Note: the PDK is modified. The flow below ran on IHP SG13G2 with a modified .lib file, in which the cells' delays, pin capacitances and power were randomly rescaled. The results are therefore not those of the original IHP SG13G2. The other PDK files (.lef, .gds, wire RC) are unchanged.

$ cat src/rtl/puf_soc_pkg.sv
// Shared sequencer state encoding, default frame geometry and frame-length
// select helper for the arbiter-PUF SoC.
package puf_soc_pkg;

    localparam int unsigned DEF_REG_BIT_SIZE = 8;
    localparam int unsigned DEF_NORM_MOD     = 34;
    localparam int unsigned DEF_DEBUG_MOD    = 133;
    localparam int unsigned DEF_CNT_BIT_SIZE = 5;

    typedef enum logic [2:0] {
        ST_IDLE,
        ST_RX_CHAL,
        ST_LAUNCH,
        ST_WAIT,
        ST_TX
    } puf_seq_state_e;

    function automatic int unsigned frame_len(input logic        op_mode,
                                              input int unsigned norm_len,
                                              input int unsigned dbg_len);
        return op_mode ? dbg_len : norm_len;
    endfunction

endpackage

$ cat src/rtl/puf_seq_piso.sv
// Loadable LSB-first parallel-in/serial-out shifter with a valid/ready
// handshake and a sent-bit counter; flags the handshake of the len-th bit.
module puf_seq_piso #(
    parameter int unsigned WIDTH = 133,
    parameter int unsigned CNT_W = 8
) (
    input  logic             clk,
    input  logic             rst,
    input  logic             load,
    input  logic [WIDTH-1:0] load_data,
    input  logic [CNT_W-1:0] len,
    input  logic             en,
    input  logic             ready,
    output logic             data,
    output logic             last
);

    logic [WIDTH-1:0] sr;
    logic [CNT_W-1:0] cnt;
    logic             hs;

    assign hs   = en && ready;
    assign last = hs && (cnt == len - 1'b1);
    // Masked outside TX so a partly shifted frame never shows on the line.
    assign data = en && sr[0];

    always_ff @(posedge clk or posedge rst) begin
        if (rst) begin
            sr  <= '0;
            cnt <= '0;
        end else if (load) begin
            sr  <= load_data;
            cnt <= '0;
        end else if (hs) begin
            sr  <= {1'b0, sr[WIDTH-1:1]};
            cnt <= cnt + 1'b1;
        end
    end

endmodule

$ cat src/rtl/puf_seq_ctrl.sv
// Arbiter-PUF sequencer: serial challenge in, one launch, serial frame out.
// Optional evaluation watchdog enabled by defining PUF_SEQ_CTRL_WDOG_EN.
module puf_seq_ctrl
    import puf_soc_pkg::*;
#(
    parameter int unsigned REG_BIT_SIZE = DEF_REG_BIT_SIZE,
    parameter int unsigned NORM_MOD     = DEF_NORM_MOD,
    parameter int unsigned DEBUG_MOD    = DEF_DEBUG_MOD,
    parameter int unsigned CNT_BIT_SIZE = DEF_CNT_BIT_SIZE
) (
    input  logic                          clk,
    input  logic                          rst,
    input  logic                          i_start,
    input  logic                          i_op_mode,
    output logic                          o_rx_ready,
    input  logic                          i_rx_valid,
    input  logic                          i_rx_data,
    output logic [REG_BIT_SIZE-1:0]       o_chal,
    output logic                          o_puf_launch,
    input  logic                          i_puf_done,
    input  logic [NORM_MOD-1:0]           i_puf_resp,
    input  logic [DEBUG_MOD-NORM_MOD-1:0] i_dbg_data,
    input  logic                          i_tx_ready,
    output logic                          o_tx_valid,
    output logic                          o_tx_data,
    output logic                          o_busy,
    output logic                          o_done,
    output logic                          o_err
);

    localparam int unsigned CNT_W = $clog2(DEBUG_MOD + 1);

    if (DEBUG_MOD <= NORM_MOD || CNT_BIT_SIZE < 2) begin : g_bad_params
        $error("puf_seq_ctrl: DEBUG_MOD must exceed NORM_MOD and CNT_BIT_SIZE must be at least 2");
    end

    puf_seq_state_e          state, state_nxt;
    logic [REG_BIT_SIZE-1:0] chal;
    logic [CNT_W-1:0]        rx_cnt;
    logic                    op_mode;
    logic                    done_q;
    logic                    start_acc;
    logic                    rx_hs;
    logic                    rx_last;
    logic                    frame_load;
    logic                    tx_last;
    logic                    wdog_expire;
    logic [CNT_W-1:0]        tx_len;

    assign start_acc  = (state == ST_IDLE) && i_start;
    assign rx_hs      = (state == ST_RX_CHAL) && i_rx_valid;
    assign rx_last    = rx_hs && (rx_cnt == CNT_W'(REG_BIT_SIZE - 1));
    assign frame_load = (state == ST_WAIT) && i_puf_done;
    assign tx_len     = CNT_W'(frame_len(op_mode, NORM_MOD, DEBUG_MOD));

    always_ff @(posedge clk or posedge rst) begin
        if (rst) begin
            state <= ST_IDLE;
        end else begin
            state <= state_nxt;
        end
    end

    always_comb begin
        state_nxt = state;
        case (state)
            ST_IDLE:    if (i_start) state_nxt = ST_RX_CHAL;
            ST_RX_CHAL: if (rx_last) state_nxt = ST_LAUNCH;
            ST_LAUNCH:  state_nxt = ST_WAIT;
            // A completion in the expiry cycle takes priority over the timeout.
            ST_WAIT: begin
                if (i_puf_done) begin
                    state_nxt = ST_TX;
                end else if (wdog_expire) begin
                    state_nxt = ST_IDLE;
                end
            end
            ST_TX:      if (tx_last) state_nxt = ST_IDLE;
            default:    state_nxt = ST_IDLE;
        endcase
    end

    always_ff @(posedge clk or posedge rst) begin
        if (rst) begin
            chal    <= '0;
            rx_cnt  <= '0;
            op_mode <= 1'b0;
            done_q  <= 1'b0;
        end else begin
            done_q <= tx_last;
            if (start_acc) begin
                op_mode <= i_op_mode;
                rx_cnt  <= '0;
            end else if (rx_hs) begin
                chal   <= {i_rx_data, chal[REG_BIT_SIZE-1:1]};
                rx_cnt <= rx_cnt + 1'b1;
            end
        end
    end

`ifdef PUF_SEQ_CTRL_WDOG_EN
    localparam logic [CNT_BIT_SIZE-1:0] WDOG_LAST = {{(CNT_BIT_SIZE - 1){1'b1}}, 1'b0};

    logic [CNT_BIT_SIZE-1:0] wdog_cnt;
    logic                    err_q;

    // Expiry is flagged on the edge that would bring the count to all-ones.
    assign wdog_expire = (state == ST_WAIT) && (wdog_cnt == WDOG_LAST);
    assign o_err       = err_q;

    always_ff @(posedge clk or posedge rst) begin
        if (rst) begin
            wdog_cnt <= '0;
            err_q    <= 1'b0;
        end else begin
            if (state == ST_WAIT) begin
                wdog_cnt <= wdog_cnt + 1'b1;
            end else begin
                wdog_cnt <= '0;
            end
            if (start_acc) begin
                err_q <= 1'b0;
            end else if (wdog_expire && !i_puf_done) begin
                err_q <= 1'b1;
            end
        end
    end
`else
    assign wdog_expire = 1'b0;
    assign o_err       = 1'b0;
`endif

    puf_seq_piso #(
        .WIDTH (DEBUG_MOD),
        .CNT_W (CNT_W)
    ) u_piso (
        .clk       (clk),
        .rst       (rst),
        .load      (frame_load),
        .load_data ({i_dbg_data, i_puf_resp}),
        .len       (tx_len),
        .en        (state == ST_TX),
        .ready     (i_tx_ready),
        .data      (o_tx_data),
        .last      (tx_last)
    );

    assign o_rx_ready   = (state == ST_RX_CHAL);
    assign o_puf_launch = (state == ST_LAUNCH);
    assign o_tx_valid   = (state == ST_TX);
    assign o_busy       = (state != ST_IDLE);
    assign o_done       = done_q;
    assign o_chal       = chal;

endmodule

$ cat config.mk
export PLATFORM = ihp-sg13g2
export DESIGN_NAME = puf_seq_ctrl
export DESIGN_NICKNAME = d
export VERILOG_FILES = /design/src/rtl/puf_soc_pkg.sv /design/src/rtl/puf_seq_piso.sv /design/src/rtl/puf_seq_ctrl.sv
export SDC_FILE = /design/constraint.sdc
export NUM_CORES = 1
export LEC_CHECK = 0
export BUFFER_PORTS_ARGS = -buffer_cell sg13g2_buf_2
export CORE_UTILIZATION = 50
export CTS_BUF_LIST = sg13g2_buf_2 sg13g2_buf_4 sg13g2_buf_8
export DETAILED_ROUTE_END_ITERATION = 16
export LIB_FILES = /design/modified/sg13g2_stdcell_typ_1p20V_25C.lib
export PLACE_DENSITY = 0.77
export SKIP_LAST_GASP = 1
export SLEW_MARGIN = 20
export SYNTH_ARGS = -nofsm -noshare
export SYNTH_HDL_FRONTEND = slang
export SYNTH_SLANG_ARGS = --single-unit
export TNS_END_PERCENT = 1
$ cat constraint.sdc
create_clock -name clk -period 3.9 [get_ports clk]
set_input_delay 0.195 -clock clk [delete_from_list [all_inputs] [get_ports clk]]
set_output_delay 0.195 -clock clk [all_outputs]
set_load 0.03 [all_outputs]
$ cat ihp-sg13g2_excerpts/config.mk
# From ihp-sg13g2/config.mk (excerpt)
# A value set with ?= is a default, which the design's own settings replace.
export DONT_USE_CELLS += \
sg13g2_lgcp_1 \
sg13g2_sighold \
sg13g2_slgcp_1 \
sg13g2_dfrbp_2
export IO_PLACER_V ?= Metal2
export IO_PLACER_H ?= Metal3
export MIN_ROUTING_LAYER    ?= Metal2
export MAX_ROUTING_LAYER    ?= Metal5
$ cat ihp-sg13g2_excerpts/tech.lef
# From ihp-sg13g2/lef/sg13g2_tech.lef (excerpt)
LAYER Metal2
  TYPE ROUTING ;
  DIRECTION VERTICAL ;
  PITCH 0.48 ;
  WIDTH 0.20 ;
END Metal2
LAYER Metal3
  TYPE ROUTING ;
  DIRECTION HORIZONTAL ;
  PITCH 0.42 ;
  WIDTH 0.20 ;
END Metal3
LAYER Metal4
  TYPE ROUTING ;
  DIRECTION VERTICAL ;
  PITCH 0.48 ;
  WIDTH 0.20 ;
END Metal4
LAYER Metal5
  TYPE ROUTING ;
  DIRECTION HORIZONTAL ;
  PITCH 0.42 ;
  WIDTH 0.20 ;
END Metal5
# From ihp-sg13g2/lef/sg13g2_stdcell.lef (excerpt)
SITE CoreSite
  CLASS CORE ;
  SIZE 0.48 BY 3.78 ;
END CoreSite
$ cat ihp-sg13g2_excerpts/setRC.tcl
# From ihp-sg13g2/setRC.tcl (excerpt)
# Resistance in kohm and capacitance in pF, per um of wire. Final timing uses extracted values instead.
set_layer_rc -layer Metal2 -resistance 2.53519E-03 -capacitance 1.69121E-04
set_layer_rc -layer Metal3 -resistance 1.54329E-03 -capacitance 1.82832E-04
set_layer_rc -layer Metal4 -resistance 6.31424E-04 -capacitance 1.66454E-04
set_layer_rc -layer Metal5 -resistance 6.84051E-04 -capacitance 8.57431E-05
set_wire_rc -signal -resistance 2.07259E-03 -capacitance 1.73072E-04
set_wire_rc -clock -resistance 2.48603E-03 -capacitance 1.44812E-04
$ cat ihp-sg13g2_excerpts/modified/cells.lib
/* Modified .lib (not the original IHP SG13G2 values) */
/* Excerpt of the modified library that the flow read. It holds, for a selection of cell families,
   the type with the most instances after synthesis of the first run. It also covers part of the
   worst setup path after synthesis of the first run. Delay tables are given for some arcs of that
   path, cut to the rows and columns near its slews and loads. Further tables are examples, with
   their first few index points only. Other cells, attributes and tables are omitted. */
/* /design/modified/sg13g2_stdcell_typ_1p20V_25C.lib (modified) */
library (sg13g2_stdcell_typ_1p20V_25C) {
  delay_model : table_lookup;
  capacitive_load_unit (1,pf);
  leakage_power_unit : "1pW";
  time_unit : "1ns";
  voltage_unit : "1V";
  nom_voltage : 1.2;
  power_lut_template (POWER_7x7ds1) {
    variable_1 : input_transition_time;
    variable_2 : total_output_net_capacitance;
  }
  lu_table_template (TIMING_DELAY_7x7ds1) {
    variable_1 : input_net_transition;
    variable_2 : total_output_net_capacitance;
  }
  power_lut_template (passive_POWER_7x1ds1) {
    variable_1 : input_transition_time;
  }
  cell (sg13g2_a22oi_1) {
    area : 10.8486;
    cell_leakage_power : 59.712;
    pin (Y) {
      direction : "output";
      function : "!((A1*A2)+(B1*B2))";
      timing () {
        related_pin : "A1";
        timing_sense : negative_unate;
        timing_type : combinational;
        cell_rise (TIMING_DELAY_7x7ds1) {
          index_1 ("0.0186, 0.0966");
          index_2 ("0.001, 0.0234");
          values ( \
            "0.0486678, 0.166995", \
            "0.0738252, 0.19697" \
          );
        }
      }
    }
    pin (A1) {
      direction : "input";
      capacitance : 0.00248289;
      rise_capacitance : 0.00246446;
      fall_capacitance : 0.00250132;
    }
    pin (A2) {
      direction : "input";
      capacitance : 0.00247655;
      rise_capacitance : 0.00251765;
      fall_capacitance : 0.00243546;
    }
    pin (B1) {
      direction : "input";
      capacitance : 0.0024303;
      rise_capacitance : 0.00254004;
      fall_capacitance : 0.00232056;
    }
    pin (B2) {
      direction : "input";
      capacitance : 0.00241231;
      rise_capacitance : 0.00246303;
      fall_capacitance : 0.0023616;
    }
  }
  cell (sg13g2_and2_1) {
    area : 9.072;
    cell_leakage_power : 72.9333;
    pin (X) {
      direction : "output";
      function : "(A*B)";
      timing () {
        related_pin : "A";
        timing_sense : positive_unate;
        timing_type : combinational;
        cell_rise (TIMING_DELAY_7x7ds1) {
          index_1 ("0.0186, 0.0966");
          index_2 ("0.001, 0.0234, 0.039");
          values ( \
            "0.0450823, 0.0918558, 0.121574", \
            "0.0669713, 0.114407, 0.144073" \
          );
        }
      }
    }
    pin (A) {
      direction : "input";
      capacitance : 0.00205947;
      rise_capacitance : 0.00206094;
      fall_capacitance : 0.002058;
    }
    pin (B) {
      direction : "input";
      capacitance : 0.00205426;
      rise_capacitance : 0.0020975;
      fall_capacitance : 0.00201102;
    }
  }
  cell (sg13g2_buf_2) {
    area : 9.072;
    cell_leakage_power : 76.2489;
    pin (X) {
      direction : "output";
      function : "A";
    }
    pin (A) {
      direction : "input";
      capacitance : 0.00285499;
      rise_capacitance : 0.00290267;
      fall_capacitance : 0.00280732;
    }
  }
  cell (sg13g2_buf_4) {
    area : 14.5152;
    pin (X) {
      direction : "output";
      function : "A";
      timing () {
        related_pin : "A";
        timing_sense : positive_unate;
        timing_type : combinational;
        cell_fall (TIMING_DELAY_7x7ds1) {
          index_1 ("0.0186, 0.0966");
          index_2 ("0.001, 0.0936");
          values ( \
            "0.0474579, 0.096251", \
            "0.0758823, 0.125442" \
          );
        }
      }
    }
    pin (A) {
      direction : "input";
      capacitance : 0.00403534;
      rise_capacitance : 0.00420653;
      fall_capacitance : 0.00386417;
    }
  }
  cell (sg13g2_buf_8) {
    area : 23.5872;
    pin (X) {
      direction : "output";
      function : "A";
      timing () {
        related_pin : "A";
        timing_sense : positive_unate;
        timing_type : combinational;
        cell_rise (TIMING_DELAY_7x7ds1) {
          index_1 ("0.0186, 0.0966");
          index_2 ("0.001, 0.1872");
          values ( \
            "0.0424615, 0.0978204", \
            "0.0711957, 0.127448" \
          );
        }
      }
    }
    pin (A) {
      direction : "input";
      capacitance : 0.0093367;
      rise_capacitance : 0.00949265;
      fall_capacitance : 0.00918076;
    }
  }
  cell (sg13g2_dfrbpq_1) {
    area : 48.9888;
    cell_leakage_power : 209.312;
    pin (Q) {
      direction : "output";
      function : "IQ";
      timing () {
        related_pin : "CLK";
        timing_sense : non_unate;
        timing_type : rising_edge;
        cell_fall (TIMING_DELAY_7x7ds1) {
          index_1 ("0.0186, 0.0966, 0.174");
          index_2 ("0.001, 0.0234");
          values ( \
            "0.0956567, 0.129653", \
            "0.118974, 0.153049", \
            "0.13465, 0.168706" \
          );
        }
      }
    }
    pin (CLK) {
      direction : "input";
      capacitance : 0.0026312;
      rise_capacitance : 0.00282088;
      fall_capacitance : 0.00240989;
      internal_power () {
        rise_power (passive_POWER_7x1ds1) {
          index_1 ("0.0186, 0.0966, 0.174");
          values ( \
            "0.0104945, 0.0101275, 0.0101526" \
          );
        }
      }
    }
    pin (D) {
      direction : "input";
      capacitance : 0.00134864;
      rise_capacitance : 0.00133905;
      fall_capacitance : 0.00135823;
    }
    pin (RESET_B) {
      direction : "input";
      capacitance : 0.00483233;
      rise_capacitance : 0.00484176;
      fall_capacitance : 0.00482446;
    }
    ff (IQ,IQN) {
      clear : "RESET_B'";
      clocked_on : "CLK";
      next_state : "D";
    }
  }
  cell (sg13g2_inv_1) {
    area : 5.4432;
    cell_leakage_power : 47.2524;
    pin (Y) {
      direction : "output";
      function : "!(A)";
      timing () {
        related_pin : "A";
        timing_sense : negative_unate;
        timing_type : combinational;
        cell_rise (TIMING_DELAY_7x7ds1) {
          index_1 ("0.0186, 0.0966, 0.174");
          index_2 ("0.001, 0.0234, 0.039");
          values ( \
            "0.0220042, 0.0908397, 0.137107", \
            "0.0426217, 0.136296, 0.184406", \
            "0.0529215, 0.172302, 0.226024" \
          );
        }
      }
    }
    pin (A) {
      direction : "input";
      capacitance : 0.0030395;
      rise_capacitance : 0.00309435;
      fall_capacitance : 0.00298465;
    }
  }
  cell (sg13g2_mux2_1) {
    area : 18.144;
    cell_leakage_power : 120.706;
    pin (X) {
      direction : "output";
      function : "(!S*A0)+(S*A1)";
      timing () {
        related_pin : "A0";
        timing_sense : positive_unate;
        timing_type : combinational;
        cell_fall (TIMING_DELAY_7x7ds1) {
          index_1 ("0.0186, 0.0966");
          index_2 ("0.001, 0.0234");
          values ( \
            "0.101073, 0.178481", \
            "0.133934, 0.212476" \
          );
        }
      }
      internal_power () {
        related_pin : "S";
        rise_power (POWER_7x7ds1) {
          index_1 ("0.0186, 0.0966");
          index_2 ("0.001, 0.0234, 0.039");
          values ( \
            "0.0102568, 0.0106868, 0.0107179", \
            "0.0101535, 0.0105618, 0.0106278" \
          );
        }
      }
    }
    pin (A0) {
      direction : "input";
      capacitance : 0.00236347;
      rise_capacitance : 0.00239956;
      fall_capacitance : 0.00232737;
    }
    pin (A1) {
      direction : "input";
      capacitance : 0.00245192;
      rise_capacitance : 0.00248787;
      fall_capacitance : 0.00241597;
    }
    pin (S) {
      direction : "input";
      capacitance : 0.00429276;
      rise_capacitance : 0.0043321;
      fall_capacitance : 0.00425343;
    }
  }
  cell (sg13g2_nand3_1) {
    area : 9.072;
    cell_leakage_power : 58.4138;
    pin (Y) {
      direction : "output";
      function : "!(A*B*C)";
      timing () {
        related_pin : "A";
        timing_sense : negative_unate;
        timing_type : combinational;
        cell_rise (TIMING_DELAY_7x7ds1) {
          index_1 ("0.0186, 0.0966");
          index_2 ("0.001, 0.0234, 0.039");
          values ( \
            "0.0297176, 0.103689, 0.153846", \
            "0.0571813, 0.153547, 0.205317" \
          );
        }
      }
    }
    pin (A) {
      direction : "input";
      capacitance : 0.00293737;
      rise_capacitance : 0.00297405;
      fall_capacitance : 0.00290068;
    }
    pin (B) {
      direction : "input";
      capacitance : 0.00306968;
      rise_capacitance : 0.00317721;
      fall_capacitance : 0.00296215;
    }
    pin (C) {
      direction : "input";
      capacitance : 0.00303875;
      rise_capacitance : 0.00316226;
      fall_capacitance : 0.00291525;
    }
  }
  cell (sg13g2_nor2_1) {
    area : 7.2576;
    cell_leakage_power : 35.6571;
    pin (Y) {
      direction : "output";
      function : "!(A+B)";
    }
    pin (A) {
      direction : "input";
      capacitance : 0.00307109;
      rise_capacitance : 0.0030423;
      fall_capacitance : 0.00309987;
    }
    pin (B) {
      direction : "input";
      capacitance : 0.00294825;
      rise_capacitance : 0.0030227;
      fall_capacitance : 0.00287379;
    }
  }
  cell (sg13g2_nor2_2) {
    area : 10.8864;
    pin (Y) {
      direction : "output";
      function : "!(A+B)";
      timing () {
        related_pin : "A";
        timing_sense : negative_unate;
        timing_type : combinational;
        cell_rise (TIMING_DELAY_7x7ds1) {
          index_1 ("0.0186, 0.0966");
          index_2 ("0.001, 0.0234, 0.039");
          values ( \
            "0.0445159, 0.120009, 0.171263", \
            "0.0708828, 0.154695, 0.206848" \
          );
        }
      }
    }
    pin (A) {
      direction : "input";
      capacitance : 0.00586135;
      rise_capacitance : 0.00581518;
      fall_capacitance : 0.00590753;
    }
    pin (B) {
      direction : "input";
      capacitance : 0.00566036;
      rise_capacitance : 0.00580863;
      fall_capacitance : 0.00551209;
    }
  }
  cell (sg13g2_o21ai_1) {
    area : 9.072;
    cell_leakage_power : 91.1808;
    pin (Y) {
      direction : "output";
      function : "!((A1+A2)*B1)";
      timing () {
        related_pin : "A1";
        timing_sense : negative_unate;
        timing_type : combinational;
        cell_rise (TIMING_DELAY_7x7ds1) {
          index_1 ("0.0186, 0.0966");
          index_2 ("0.001, 0.0234, 0.039");
          values ( \
            "0.078873, 0.26388, 0.390561", \
            "0.112511, 0.302118, 0.429133" \
          );
        }
      }
    }
    pin (A1) {
      direction : "input";
      capacitance : 0.00394471;
      rise_capacitance : 0.00405309;
      fall_capacitance : 0.00383634;
    }
    pin (A2) {
      direction : "input";
      capacitance : 0.0039085;
      rise_capacitance : 0.00412722;
      fall_capacitance : 0.00368978;
    }
    pin (B1) {
      direction : "input";
      capacitance : 0.00375527;
      rise_capacitance : 0.00386056;
      fall_capacitance : 0.00364998;
    }
  }
  cell (sg13g2_or2_1) {
    area : 9.072;
    cell_leakage_power : 65.4901;
    pin (X) {
      direction : "output";
      function : "(A+B)";
      timing () {
        related_pin : "A";
        timing_sense : positive_unate;
        timing_type : combinational;
        cell_fall (TIMING_DELAY_7x7ds1) {
          index_1 ("0.0186, 0.0966");
          index_2 ("0.001, 0.0234, 0.039");
          values ( \
            "0.062128, 0.105442, 0.129581", \
            "0.081799, 0.125664, 0.149824" \
          );
        }
      }
    }
    pin (A) {
      direction : "input";
      capacitance : 0.0025675;
      rise_capacitance : 0.00255767;
      fall_capacitance : 0.00257732;
    }
    pin (B) {
      direction : "input";
      capacitance : 0.002389;
      rise_capacitance : 0.00244292;
      fall_capacitance : 0.00233508;
    }
  }
  cell (sg13g2_tielo) {
    area : 7.2576;
    cell_leakage_power : 25.4531;
    pin (L_LO) {
      direction : "output";
      function : "0";
    }
  }
  cell (sg13g2_xnor2_1) {
    area : 14.5152;
    cell_leakage_power : 72.0638;
    pin (Y) {
      direction : "output";
      function : "!(A^B)";
      timing () {
        related_pin : "A";
        timing_sense : non_unate;
        timing_type : combinational;
        cell_rise (TIMING_DELAY_7x7ds1) {
          index_1 ("0.0186, 0.0966, 0.174");
          index_2 ("0.001, 0.0234");
          values ( \
            "0.0620116, 0.212513", \
            "0.0934091, 0.249185", \
            "0.112914, 0.280858" \
          );
        }
      }
      internal_power () {
        related_pin : "B";
        rise_power (POWER_7x7ds1) {
          index_1 ("0.0186, 0.0966");
          index_2 ("0.001, 0.0234, 0.039");
          values ( \
            "0.00922741, 0.00918906, 0.00897971", \
            "0.00883627, 0.00901914, 0.0089747" \
          );
        }
      }
    }
    pin (A) {
      direction : "input";
      capacitance : 0.00584666;
      rise_capacitance : 0.00588118;
      fall_capacitance : 0.00581214;
    }
    pin (B) {
      direction : "input";
      capacitance : 0.00529184;
      rise_capacitance : 0.00531399;
      fall_capacitance : 0.00526969;
    }
  }
}
The following results are with the modified .lib, not the original.
; The excerpt's cells in the synthesized netlist of the first run
[synth_cell_usage]
columns = cell, n, total_area_um2
row1 = mux2_1, 271, 4917.0
row2 = dfrbpq_1, 162, 7936.2
row3 = nor2_1, 19, 137.9
row4 = buf_2, 18, 163.3
row5 = xnor2_1, 15, 217.7
row6 = buf_4, 14, 203.2
row7 = buf_8, 7, 165.1
row8 = o21ai_1, 7, 63.5
row9 = nand3_1, 6, 54.4
row10 = inv_1, 6, 32.7
row11 = nor2_2, 3, 32.7
row12 = and2_1, 3, 27.2
row13 = a22oi_1, 2, 21.7
row14 = or2_1, 2, 18.1
row15 = tielo, 1, 7.3
row16 = other types (15), 42, 435.5
row17 = all cells, 578, 14433.5

; Slew, load and delay along the worst setup path after synthesis of the first run
; No wires, ideal clock.
[synth_path_start]
path_type = register to register
launch_clock_arrival_ns = 0.0000
[synth_arcs]
columns = cell, pins, edge_in_out, input_transition_ns, fanout, load_pF, arc_delay_ns
row1 = dfrbpq_1, CLK->Q, rise->fall, 0.0000, 1, 0.0039, 0.0944
row2 = buf_4, A->X, fall->fall, 0.0141, 7, 0.0257, 0.0588
row3 = or2_1, A->X, fall->fall, 0.0260, 1, 0.0028, 0.0675
row4 = buf_2, A->X, fall->fall, 0.0184, 5, 0.0189, 0.0646
row5 = nor2_2, A->Y, fall->rise, 0.0317, 1, 0.0042, 0.0599
row6 = buf_4, A->X, rise->rise, 0.0526, 9, 0.0431, 0.0940
row7 = buf_8, A->X, rise->rise, 0.0456, 10, 0.0691, 0.0728
row8 = buf_8, A->X, rise->rise, 0.0367, 10, 0.0433, 0.0618
row9 = mux2_1, S->X, rise->fall, 0.0270, 1, 0.0023, 0.1520
row10 = mux2_1, A0->X, fall->fall, 0.0346, 1, 0.0014, 0.1090
[synth_path_end]
arrival_time_ns = 0.8349
required_time_ns = 3.8243
path_slack_ns = 2.9894

The following results are with the modified .lib, not the original.
==> key figures, run 1 <==
Min path
  • Tightest Hold Check Type: primary input to register
  • Hold EP: u_piso.sr[113]
  • Hold Startpoint: i_dbg_data[79]
  • Hold-critical path depth: 2

Worst setup path
  • Reg2Reg Setup Slack: ~2.3 ns
  • Reg-to-Reg End: u_piso.sr[71]
  • Delay-heaviest family, CP: buffers and inverters
  • CP Cell Sequence: nand2_2 > nor2_2 > buf_1 > buf_1 > buf_1 > buf_1 > buf_1 > mux2_1 > mux2_1
  • WS Path Type: register to register
  • Reg2Reg Depth: 9
  • Critical Path Max Stage Delay: 0.20 ns
  • R2R Path Start: state[2]
  • Crit path top cell by count: buf_1
  • Slowest CP cell: mux2_1
  • Crit path buf inv count: 5
  • Arrival time worst endpoint: around 1.8 ns
  • Worst-path maximum fanout: 8
  • Critical Path RT: 4.05 ns
  • Crit start category: register
  • Critical Path End Type: register

Pwr
  • Switching pwr: 1.02 mW
  • Combinational share of power: a little under a fifth
  • Flop pwr share: 56.1%
  • P_int: 4.59 mW
  • Sw Share: between 10% and 20%
  • Power density over cell area: approximately 330 mW/mm²
  • VDD IR max: 2.79 mV
  • Clk network pwr share: between 20% and 30%
  • Lkg Pwr: 362 nW

Die
  • Row cnt: 44
  • Starting density of the core: 51.2%
  • Die H: around 200 µm
  • IO Count: 156
  • CORE AREA: between 0.02 and 0.03 mm²
  • Tapcells: 0
  • Die area: 0.0420 mm²
  • Chip width: between 200 and 250 µm

Cells and area
  • # diodes: 0
  • Non-Filler Instances: a little over 800
  • Fill count: around 1,400
  • Share of layout cells above drive strength 1: a little over a quarter
  • Final instance area: ~0.017 mm²
  • Final Net Count: between 900 and 1,000
  • Area delta synth->final: 17.5%
  • Multi-input gate area in the final layout: around 0.0059 mm²
  • Reg area: 0.00794 mm²

STA
  • Max-fanout violation count: 1
  • Post-route setup slack: roughly 2.3 ns
  • Max frequency: ~620 MHz
  • Final hold vios: 0
  • Final setup violation count: 0
  • RSZ-0062 raised after global routing: false
  • Slew @ Worst Pin: approximately 0.26 ns
  • Slew Viols, Final: 0
  • Setup TNS: 0 ns
  • Final period utilization: approximately two fifths
  • Clock skew: a little under 0.004 ns
  • Rel. slew slack: around 90%
  • Tmin final: 1.61 ns

Synth
  • Synthesized instance count: 578
  • Post-synthesis sequential area ratio: between 50 and 60%
  • Post-Syn Area: around 0.014 mm²
  • Syn avg cell area: ~25 µm²
  • Synth warn: 1
  • Synth area leader: dfrbpq_1
  • Area contributors post-synth: dfrbpq_1 (55%), mux2_1 (34%), xnor2_1 (1.5%), buf_4 (1.4%), buf_8 (1.1%)
  • Synth top area share: between 50% and 60%
  • Yosys reg bits: 162
  • Netlist cell types: 30
  • Syn nets: 719

Clocking
  • CTS sink cnt: 162
  • Postcts setup bufs: 0
  • Cts bufs inserted: between 40 and 50
  • CTS root buffer: buf_8
  • CTS tree: done
  • Clk buf depth: 3
  • Hold_buf cts: 0
  • Post-CTS Resized: 0
  • Clk Latency, worst-skew pair: between 0.2 and 0.25 ns
  • Reg clk slew, reported paths: 0.02 ns
  • CTS H-tree lvls: 5

GRT
  • Largest net degree at the start of global routing: 17
  • First-pass GRT wire length: ~39,000 µm
  • Vias in the first global route: ~5,800
  • Total gr overflow: 0
  • Antenna violations before repair: 0
  • Total GRT Usage: ~8.1%

Drt
  • Iteration-0 DRC Markers: 146
  • Via-to-Cell Ratio: between 6 and 7
  • Vias after detailed routing: ~5,000
  • WL per Instance: 30.7 µm
  • Detail Route Antenna Nets: 0
  • Total length of routed wires: about 25,000 µm
  • Residual DRC count: 0
  • DR pass1 iterations: 4

Placed design
  • Placed instance area: 0.0158 mm²
  • Place WS: 2.18 ns
  • Placer Congestion: 0.556
  • Placed Cells: 761
  • Port Buffers: around 150
  • DP HPWL: just under 20,000 µm

Job
  • Max-cap violation count: 0

Outcome
  • Status: finished with violations
  • Failing checks: fanout limit
through the flow:
step | hold slack [ns] | utilization (%) | total power, mW
after floorplan | 0.216 | - | 3.99
after global placement | 0.220 | 56.0 | 4.18
after detailed placement | 0.232 | 56.0 | 4.23
after CTS | 0.101 | 60.2 | 5.66
after global routing | 0.0956 | 60.2 | 5.85
final | 0.122 | 60.2 | 5.62
registers in the layout, indices dropped and copies added, names as in the netlist:
name,cells
u_piso.cnt,8
u_piso.sr,133
rx_cnt,8
state,3
o_done,1
op_mode,1
o_chal,8
worst register-to-register path, stage delays in order, from the launching register on:
cell and delay [ns]:
dfrbpq_1 0.15, nand2_2 0.13, nor2_2 0.16, buf_1 0.15, buf_1 0.15, buf_1 0.16
buf_1 0.16, buf_1 0.16, mux2_1 0.20, mux2_1 0.12
cell type report:
| class | instances | share of cell area [%] |
|---|---|---|
| Clock buffer | 51 | 6.92 |
| Sequential cell | 162 | 46.8 |
| Timing Repair Buffer | 224 | 11.2 |
| Inverter | 6 | 0.192 |
| Multi-Input combinational cell | 368 | 34.8 |
| Tie cell | 1 | 0.0428 |
synth_stat cells:
library cell	n
nor2_1	19
and4_1	2
nor2_2	3
xnor2_1	15
nor2b_1	2
nand2_1	6
nand2b_1	3
a22oi_1	2
nand2b_2	2
or4_2	1
buf_2	18
tielo	1
nor3_1	7
nand4_1	3
inv_1	6
and3_1	1
nor4_1	9
xor2_1	1
nand2_2	1
a21o_1	1
mux2_1	271
buf_1	2
dfrbpq_1	162
buf_8	7
nand3_1	6
and2_1	3
nand3b_1	1
or2_1	2
o21ai_1	7
buf_4	14
how the worst max path moves through the flow:
stage	start	to	cells after the start
finish	state[2]	u_piso.sr[71]	9
global route	state[2]	u_piso.sr[71]	9
CTS	state[2]	u_piso.sr[71]	9
detailed placement	i_tx_ready	u_piso.sr[68]	10
global placement	i_puf_done	u_piso.sr[66]	9
floorplan	rst	o_chal[0]	1
layout by cell type, fill, tap and decap left out, drive strengths merged, types with 3 or more instances in the layout:
master and instances:
and2 3, nor3 7, xnor2 15, nand2b 5, o21ai 7, buf 275, nand2 7, nor2 22
nand3 6, inv 6, nand4 3, dfrbpq 162, mux2 271, nor4 9
kinds of logic (layout without fill, tap and decap cells):
logic type                after synthesis  in the layout  share of synthesized area, %
buffers and inverters                  47            281                          4.01
muxes                                 271            271                          34.1
xor gates and xnor gates               16             16                          1.61
DFF                                   162            162                          55.0
other                                   1              1                        0.0503
AOI/OAI and AO/OA                      10             10                         0.678
and+or+nand+nor                        71             71                          4.60
power groups by stage:
stage / Combinational (mW) / Clock (mW) / Sequential (mW)
after CTS: 1.08 / 1.42 / 3.16
after floorplan: 0.854 / 0 / 3.14
after global routing: 1.15 / 1.49 / 3.20
after global placement: 1.03 / 0 / 3.15
after detailed placement: 1.06 / 0 / 3.17
final: 1.07 / 1.40 / 3.15
metal layers:
layer,track usage (%),vias up,wire length [µm]
Metal1,-,2674,-
Metal2,19.0,2253,12700
Metal3,13.8,20,12100
Metal4,0,0,117
Metal5,0,-,0
Note: power is estimated with default switching activity, not from simulation.
==> run 2: changes to the inputs <==
- ABC_AREA: not set -> 1
- PLACE_DENSITY: 0.77 -> 0.78
- clock period: 3.9 -> 1.55 ns (I/O delays scaled with it)
The following results are with the modified .lib, not the original.
==> run 2 against run 1 <==
  * Core utilization is 0.66 points higher
  * Critical endpoint is now u_piso.sr[26]
  * The flow still finishes with violations (fanout limit)
  * Combinational power rose by 120%
  * Sequential power rose to 2.5 times the previous value
  * Worst setup slack worse by 1.9 ns
  * Non-clock buffer count up 31
  * Highest routed layer unchanged
  * Global-route usage rose by 1.0 points
  * Final cell count is 32% higher
==> key figures, run 2 <==
Outcome
  • Status: finished with violations
  • Failing checks: fanout limit

Clocking
  • CTS sink cnt: roughly 160
  • Reg clk slew, reported paths: roughly 0.020 ns
  • Clk buf depth: 3
  • Post-CTS Resized: 0
  • Postcts setup bufs: 0
  • Cts bufs inserted: between 40 and 50
  • CTS tree: done
  • CTS root buffer: buf_8
  • CTS H-tree lvls: 5
  • Hold_buf cts: 1
  • Clk Latency, worst-skew pair: around 0.23 ns

STA
  • Slew Viols, Final: 0
  • Setup TNS: 0 ns
  • Final setup violation count: 0
  • Final hold vios: 0
  • Hold slack: between 0.015 and 0.02 ns
  • Rel. slew slack: between 90% and 100%
  • Tmin final: between 1 and 1.5 ns
  • RSZ-0062 raised after global routing: false
  • Slew @ Worst Pin: about 0.21 ns
  • Final period utilization: approximately 77%
  • Clock skew: 0.00339 ns
  • Max frequency: around 830 MHz
  • Max-fanout violation count: 1

Die
  • Die H: between 200 and 250 µm
  • Chip width: ~200 µm
  • Starting density of the core: a little over 50%
  • Die area: around 0.04 mm²
  • CORE AREA: ~0.027 mm²
  • IO Count: between 150 and 200
  • Row cnt: 43
  • Tapcells: 0

Worst setup path
  • Stages on the worst setup path: 9
  • Reg-to-Reg End: u_piso.sr[26]
  • Worst-path maximum fanout: 8
  • CP Cell Sequence: inv_1 > and3_2 > and2_1 > nor2_2 > buf_1 > buf_1 > buf_1 > nand2_1 > nand3_1
  • Delay-heaviest family, CP: buffers and inverters
  • Crit path buf inv count: 4
  • Critical Path RT: around 1.7 ns
  • Crit start category: register
  • Worst Setup SP: state[2]
  • Reg2Reg Depth: 9
  • Critical Path End Type: register
  • R2R Path Start: state[2]
  • Slowest CP cell: nor2_2
  • Arrival time worst endpoint: 1.34 ns
  • WS Path Type: register to register
  • Reg2Reg Setup Slack: around 0.35 ns
  • Crit path top cell by count: buf_1
  • Worst setup endpoint: u_piso.sr[26]
  • Critical Path Max Stage Delay: 0.18 ns

Synth
  • Syn nets: ~960
  • Syn avg cell area: 16.7 µm²
  • Post-synthesis compound-gate area fraction: under 10%
  • Xor/xnor share of the synthesized area: 0%
  • Mux contribution to synthesized area: less than 1%
  • Post-synthesis sequential area ratio: approximately three fifths
  • Largest family of logic cells by synthesized area: simple AND/OR/NAND/NOR gates
  • Simple logic cell fraction of the synthesized area: a little under a quarter
  • Synth cell count leaders: nand2_1 (237), dfrbpq_1 (162), nand3_1 (80), inv_1 (72), o21ai_1 (57)
  • Yosys reg bits: roughly 160
  • Synthesized instance count: a little over 800
  • Synth warn: 1
  • Synth top area share: around 58%
  • Post-Syn Area: around 0.014 mm²
  • Count leader, synth: nand2_1
  • Area contributors post-synth: dfrbpq_1 (58%), nand2_1 (13%), nand3_1 (5.3%), a22oi_1 (4.4%), o21ai_1 (3.8%)
  • Synth area leader: dfrbpq_1
  • Netlist cell types: 31
  • Synth Flop Type: dfrbpq_1

Drt
  • WL per Instance: about 25 µm
  • Wl on Metal2: 14,300 µm
  • Via-to-Cell Ratio: 5.80
  • Detail Route Antenna Nets: 0
  • Total length of routed wires: approximately 27,000 µm
  • Residual DRC count: 0
  • Vias after detailed routing: 6,227
  • Iteration-0 DRC Markers: roughly 330
  • DR WL Metal3: 12,200 µm
  • DR WL Metal4: around 550 µm
  • DR pass1 iterations: 5

Cells and area
  • Fill count: around 1,500
  • Final Net Count: 1,215
  • # diodes: 0
  • Area delta synth->final: 19.2%
  • Most flops, register: u_piso.sr
  • Share of layout cells above drive strength 1: between 20 and 25%
  • Commonest non-fill, non-tap cell in the layout: nand2_1
  • Number of flip-flops in the largest register: 133
  • Commonest cells after routing, fill and taps aside: nand2_1 (237), dfrbpq_1 (162), buf_2 (157)

Placed design
  • Port Buffers: 154
  • DP HPWL: approximately 21,000 µm
  • Placer Congestion: approximately 0.55

GRT
  • Antenna violations before repair: 0
  • Largest net degree at the start of global routing: 17
  • Total GRT Usage: a little under a tenth
  • First-pass GRT wire length: between 40,000 and 50,000 µm
  • Total gr overflow: 0
  • Vias in the first global route: around 6,700

Pwr
  • Combinational share of power: 16.8%
  • Sw Share: around 22%
  • Clk network pwr share: between 20% and 30%
  • Switching pwr: about 3 mW
  • VDD IR max: a little over 8 mV
  • Lkg Pwr: 335 nW
  • P_int: about 11 mW
  • Flop pwr share: ~58%
  • Pwr Total: between 10 and 15 mW
  • Power density over cell area: 847 mW/mm²

Min path
  • Tightest Hold Check Type: primary input to register

Job
  • Max-cap violation count: 0
## run 2: cell count changes after synthesis, moves of 16 or more
cell and delta:
nand2_1 +231, mux2_1 -264, a21oi_1 +19, buf_1 +16
nand3_1 +74, inv_1 +66, o21ai_1 +50, a22oi_1 +53
and2_1 +18
## run 2: tightest hold or removal path: cells and delay by family
family	cells	cell delay (ns)
buffers and inverters	1	0.04
AO/OA/AOI/OAI	2	0.09
## run 2: cell families after synthesis
| logic type | count (synthesis) |
|---|---|
| buffers and inverters | 127 |
| AND/OR/NAND/NOR | 390 |
| AO/OA/AOI/OAI | 133 |
| multiplexers | 7 |
| flip-flops | 162 |
| other | 1 |
## run 2: per-layer routing
metal	GRT usage, %	up-vias	share of wire (%)
Metal3	14.6	88	45
Metal2	22.5	2816	53
Metal1	-	3323	-
Metal5	0	-	0
Metal4	0.0773	0	2.0
## run 2: final cells by class
type | instances | area, µm² | area share (%)
Tie cell | 1 | 7.26 | 0.0446
Inverter | 75 | 430 | 2.64
Sequential cell | 162 | 7940 | 48.7
Clock buffer | 51 | 1170 | 7.21
Timing Repair Buffer | 255 | 2170 | 13.3
Multi-Input combinational cell | 530 | 4570 | 28.1
## run 2: worst min path at each step
stage | to | startpoint | depth (start not counted)
after floorplan | rx_cnt[4] | rx_cnt[4] | 1
after global placement | rx_cnt[4] | rx_cnt[4] | 1
after detailed placement | rx_cnt[5] | rx_cnt[5] | 2
after CTS | u_piso.sr[122] | i_dbg_data[88] | 3
after global routing | u_piso.sr[124] | i_dbg_data[90] | 3
final | u_piso.sr[113] | i_dbg_data[79] | 3
## run 2: power by group through the flow
stage	logic [mW]	registers [mW]	clock network, mW
CTS	2.32	7.94	3.54
finish	2.32	7.94	3.53
global placement	2.21	7.94	0
detailed placement	2.31	7.96	0
floorplan	1.82	7.87	0
global route	2.63	8.05	3.72
## run 2: metrics by stage
step                worst slack (ns)  std cells  area [µm²]  util (%)
floorplan                     0.0141        820       13700         -
global placement               0.425       1019       15000      56.2
detailed placement             0.353       1019       15000      56.2
CTS                            0.343       1071       16200      60.7
global route                   0.233       1074       16300      60.9
finish                         0.352       1074       16300      60.9
==> run 3: changes to the inputs <==
- PLACE_DENSITY: 0.78 -> 0.81
- clock period: 1.55 -> 1.1 ns (I/O delays scaled with it)
The following results are with the modified .lib, not the original.
==> run 3 against run 2 <==
  * Power grew 43%
  * Critical endpoint is now u_piso.sr[39]
  * Critical path depth shrank 1
  * The run still ends with fanout limit unresolved
  * Global-route usage grew 0.86 points
==> key figures, run 3 (synthesized netlist as in run 2, its figures left out) <==
Outcome
  • Status: finished with violations
  • Failing checks: fanout limit

GRT
  • First-pass GRT wire length: about 46,000 µm
  • Metal2 usage: a little over a quarter
  • Total gr overflow: 0
  • Largest net degree at the start of global routing: 17
  • Total GRT Usage: under 10%
  • Metal3 usage: approximately 14%
  • GR Util Metal4: less than 1%
  • Antenna violations before repair: 0
  • Busiest grt layer: Metal2
  • Vias in the first global route: roughly 6,800

Worst setup path
  • Crit start category: register
  • Worst-path maximum fanout: 8
  • Delay-heaviest family, CP: buffers and inverters
  • Crit path buf inv count: 4
  • Reg2Reg Depth: 8
  • Reg-to-Reg End: u_piso.sr[39]
  • Arrival time worst endpoint: around 1.1 ns
  • R2R Path Start: state[2]
  • CP Cell Sequence: inv_1 > and3_2 > and2_1 > buf_4 > buf_1 > buf_1 > nand2_1 > nand3_1
  • Critical Path RT: approximately 1.3 ns
  • Slowest CP cell: buf_1
  • Reg2Reg Setup Slack: approximately 0.10 ns
  • Crit path top cell by count: buf_1
  • Critical Path End Type: register
  • Critical Path Max Stage Delay: around 0.15 ns
  • WS Path Type: register to register

Clocking
  • Clk buf depth: 3
  • Reg clk slew, reported paths: around 0.02 ns
  • CTS tree: done
  • Cts bufs inserted: between 40 and 50
  • CTS H-tree lvls: 5
  • Clk Latency, worst-skew pair: ~0.23 ns
  • CTS root buffer: buf_8
  • Postcts setup bufs: 0
  • CTS sink cnt: between 150 and 200

Min path
  • Hold Startpoint: i_dbg_data[0]
  • Hold EP: u_piso.sr[34]
  • Hold-critical path depth: 3
  • Tightest Hold Check Type: primary input to register

Pwr
  • Flop pwr share: between 50% and 60%
  • Pwr Total: just under 20 mW
  • Power density over cell area: 1120 mW/mm²
  • Switching pwr: 4.43 mW
  • Sw Share: approximately 22%
  • VDD IR max: between 15 and 20 mV
  • P_int: ~15 mW
  • Clk network pwr share: between 20% and 30%
  • Combinational share of power: about 18%
  • Lkg Pwr: between 300 and 400 nW

Drt
  • Iteration-0 DRC Markers: between 400 and 500
  • Vias after detailed routing: just under 7,000
  • Wl on Metal2: approximately 17,000 µm
  • Total length of routed wires: about 30,000 µm
  • Detail Route Antenna Nets: 0
  • WL per Instance: between 20 and 30 µm
  • DR WL Metal4: between 1000 and 1500 µm
  • DR WL Metal3: around 12,000 µm
  • Residual DRC count: 0
  • Via-to-Cell Ratio: between 5 and 6
  • DR pass1 iterations: 5

Cells and area
  • Final Net Count: between 1,000 and 1,500
  • Fill count: roughly 1,200
  • Commonest non-fill, non-tap cell in the layout: nand2_1
  • # diodes: 0
  • Commonest cells after routing, fill and taps aside: nand2_1 (237), buf_2 (168), dfrbpq_1 (162)
  • Most flops, register: u_piso.sr
  • Number of flip-flops in the largest register: between 100 and 150
  • Post-layout util: between 60% and 70%
  • Area delta synth->final: 29.4%
  • Share of layout cells above drive strength 1: between 20% and 30%

STA
  • Final hold vios: 0
  • Tmin final: approximately 1 ns
  • Hold slack: ~0.018 ns
  • Setup TNS: 0 ns
  • Slew @ Worst Pin: 0.200 ns
  • Final period utilization: between 90% and 100%
  • Final setup violation count: 0
  • Slew Viols, Final: 0
  • Max-fanout violation count: 1
  • Max frequency: between 1000 and 1500 MHz
  • RSZ-0062 raised after global routing: true
  • Rel. slew slack: roughly 90%
  • Clock skew: between 0.004 and 0.005 ns

Die
  • Die H: between 200 and 250 µm
  • Chip width: 200 µm
  • IO Count: 156
  • Row cnt: 43
  • CORE AREA: approximately 0.027 mm²
  • Tapcells: 0
  • Starting density of the core: roughly half
  • Die area: about 0.04 mm²

Placed design
  • Port Buffers: approximately 150
  • DP HPWL: approximately 21,000 µm
  • Placer Congestion: 0.549

Job
  • Max-cap violation count: 0
==> run 3: how the worst max path moves through the flow <==
stage / startpoint / to / slack, ns / cells past startpoint
final: state[2] / u_piso.sr[39] / 0.10 / 8
after global routing: state[2] / u_piso.sr[92] / -0.0003 / 9
after CTS: state[0] / u_piso.sr[27] / 0.07 / 8
after detailed placement: state[0] / u_piso.sr[27] / 0.08 / 8
after global placement: state[2] / u_piso.sr[92] / 0.13 / 9
after floorplan: rst / o_chal[0] / 0.24 / 1
==> run 3: final cells by class <==
cell class	count	area (µm²)	area share, %
inverter	75	434	2.45
clock buffer	51	1170	6.64
timing repair buffer	343	3560	20.1
sequential	162	7940	44.9
tie	1	7.26	0.0410
multi-input combinational	530	4570	25.9
==> run 3: power groups by stage <==
| stage | clock (mW) | sequential [mW] | combinational (mW) |
|---|---|---|---|
| final | 5.01 | 11.2 | 3.55 |
| after global placement | 0 | 11.2 | 3.17 |
| after CTS | 5.04 | 11.2 | 3.51 |
| after global routing | 5.32 | 11.4 | 3.97 |
| after floorplan | 0 | 11.1 | 2.56 |
| after detailed placement | 0 | 11.2 | 3.31 |
==> run 3: metal layers <==
metal | share of wire (%) | vias to the layer above
Metal1 | - | 3504
Metal2 | 56 | 3119
Metal3 | 40 | 185
Metal4 | 3.8 | 2
Metal5 | 0.017 | -
==> run 3: worst reg2reg max path, stage by stage (launching register included) <==
cell and delay (ns):
dfrbpq_1 0.13, inv_1 0.05, and3_2 0.10, and2_1 0.08
buf_4 0.09, buf_1 0.12, buf_1 0.15, nand2_1 0.12
nand3_1 0.08
==> run 3: through the flow <==
step | worst slack (ns) | instance area [µm²] | instances
after detailed placement | 0.0795 | 15200 | 1033
after CTS | 0.0732 | 17600 | 1159
after global placement | 0.133 | 15200 | 1033
after global routing | -0.000274 | 17700 | 1162
final | 0.105 | 17700 | 1162
after floorplan | 0.244 | 13700 | 820
==> run 3: repair_timing <==
item,4_1_cts,5_1_grt
endpoints found under the hold margin,75,3
gates resized for setup,0,1
endpoints found under the setup margin,0,8
hold buffers,75,3
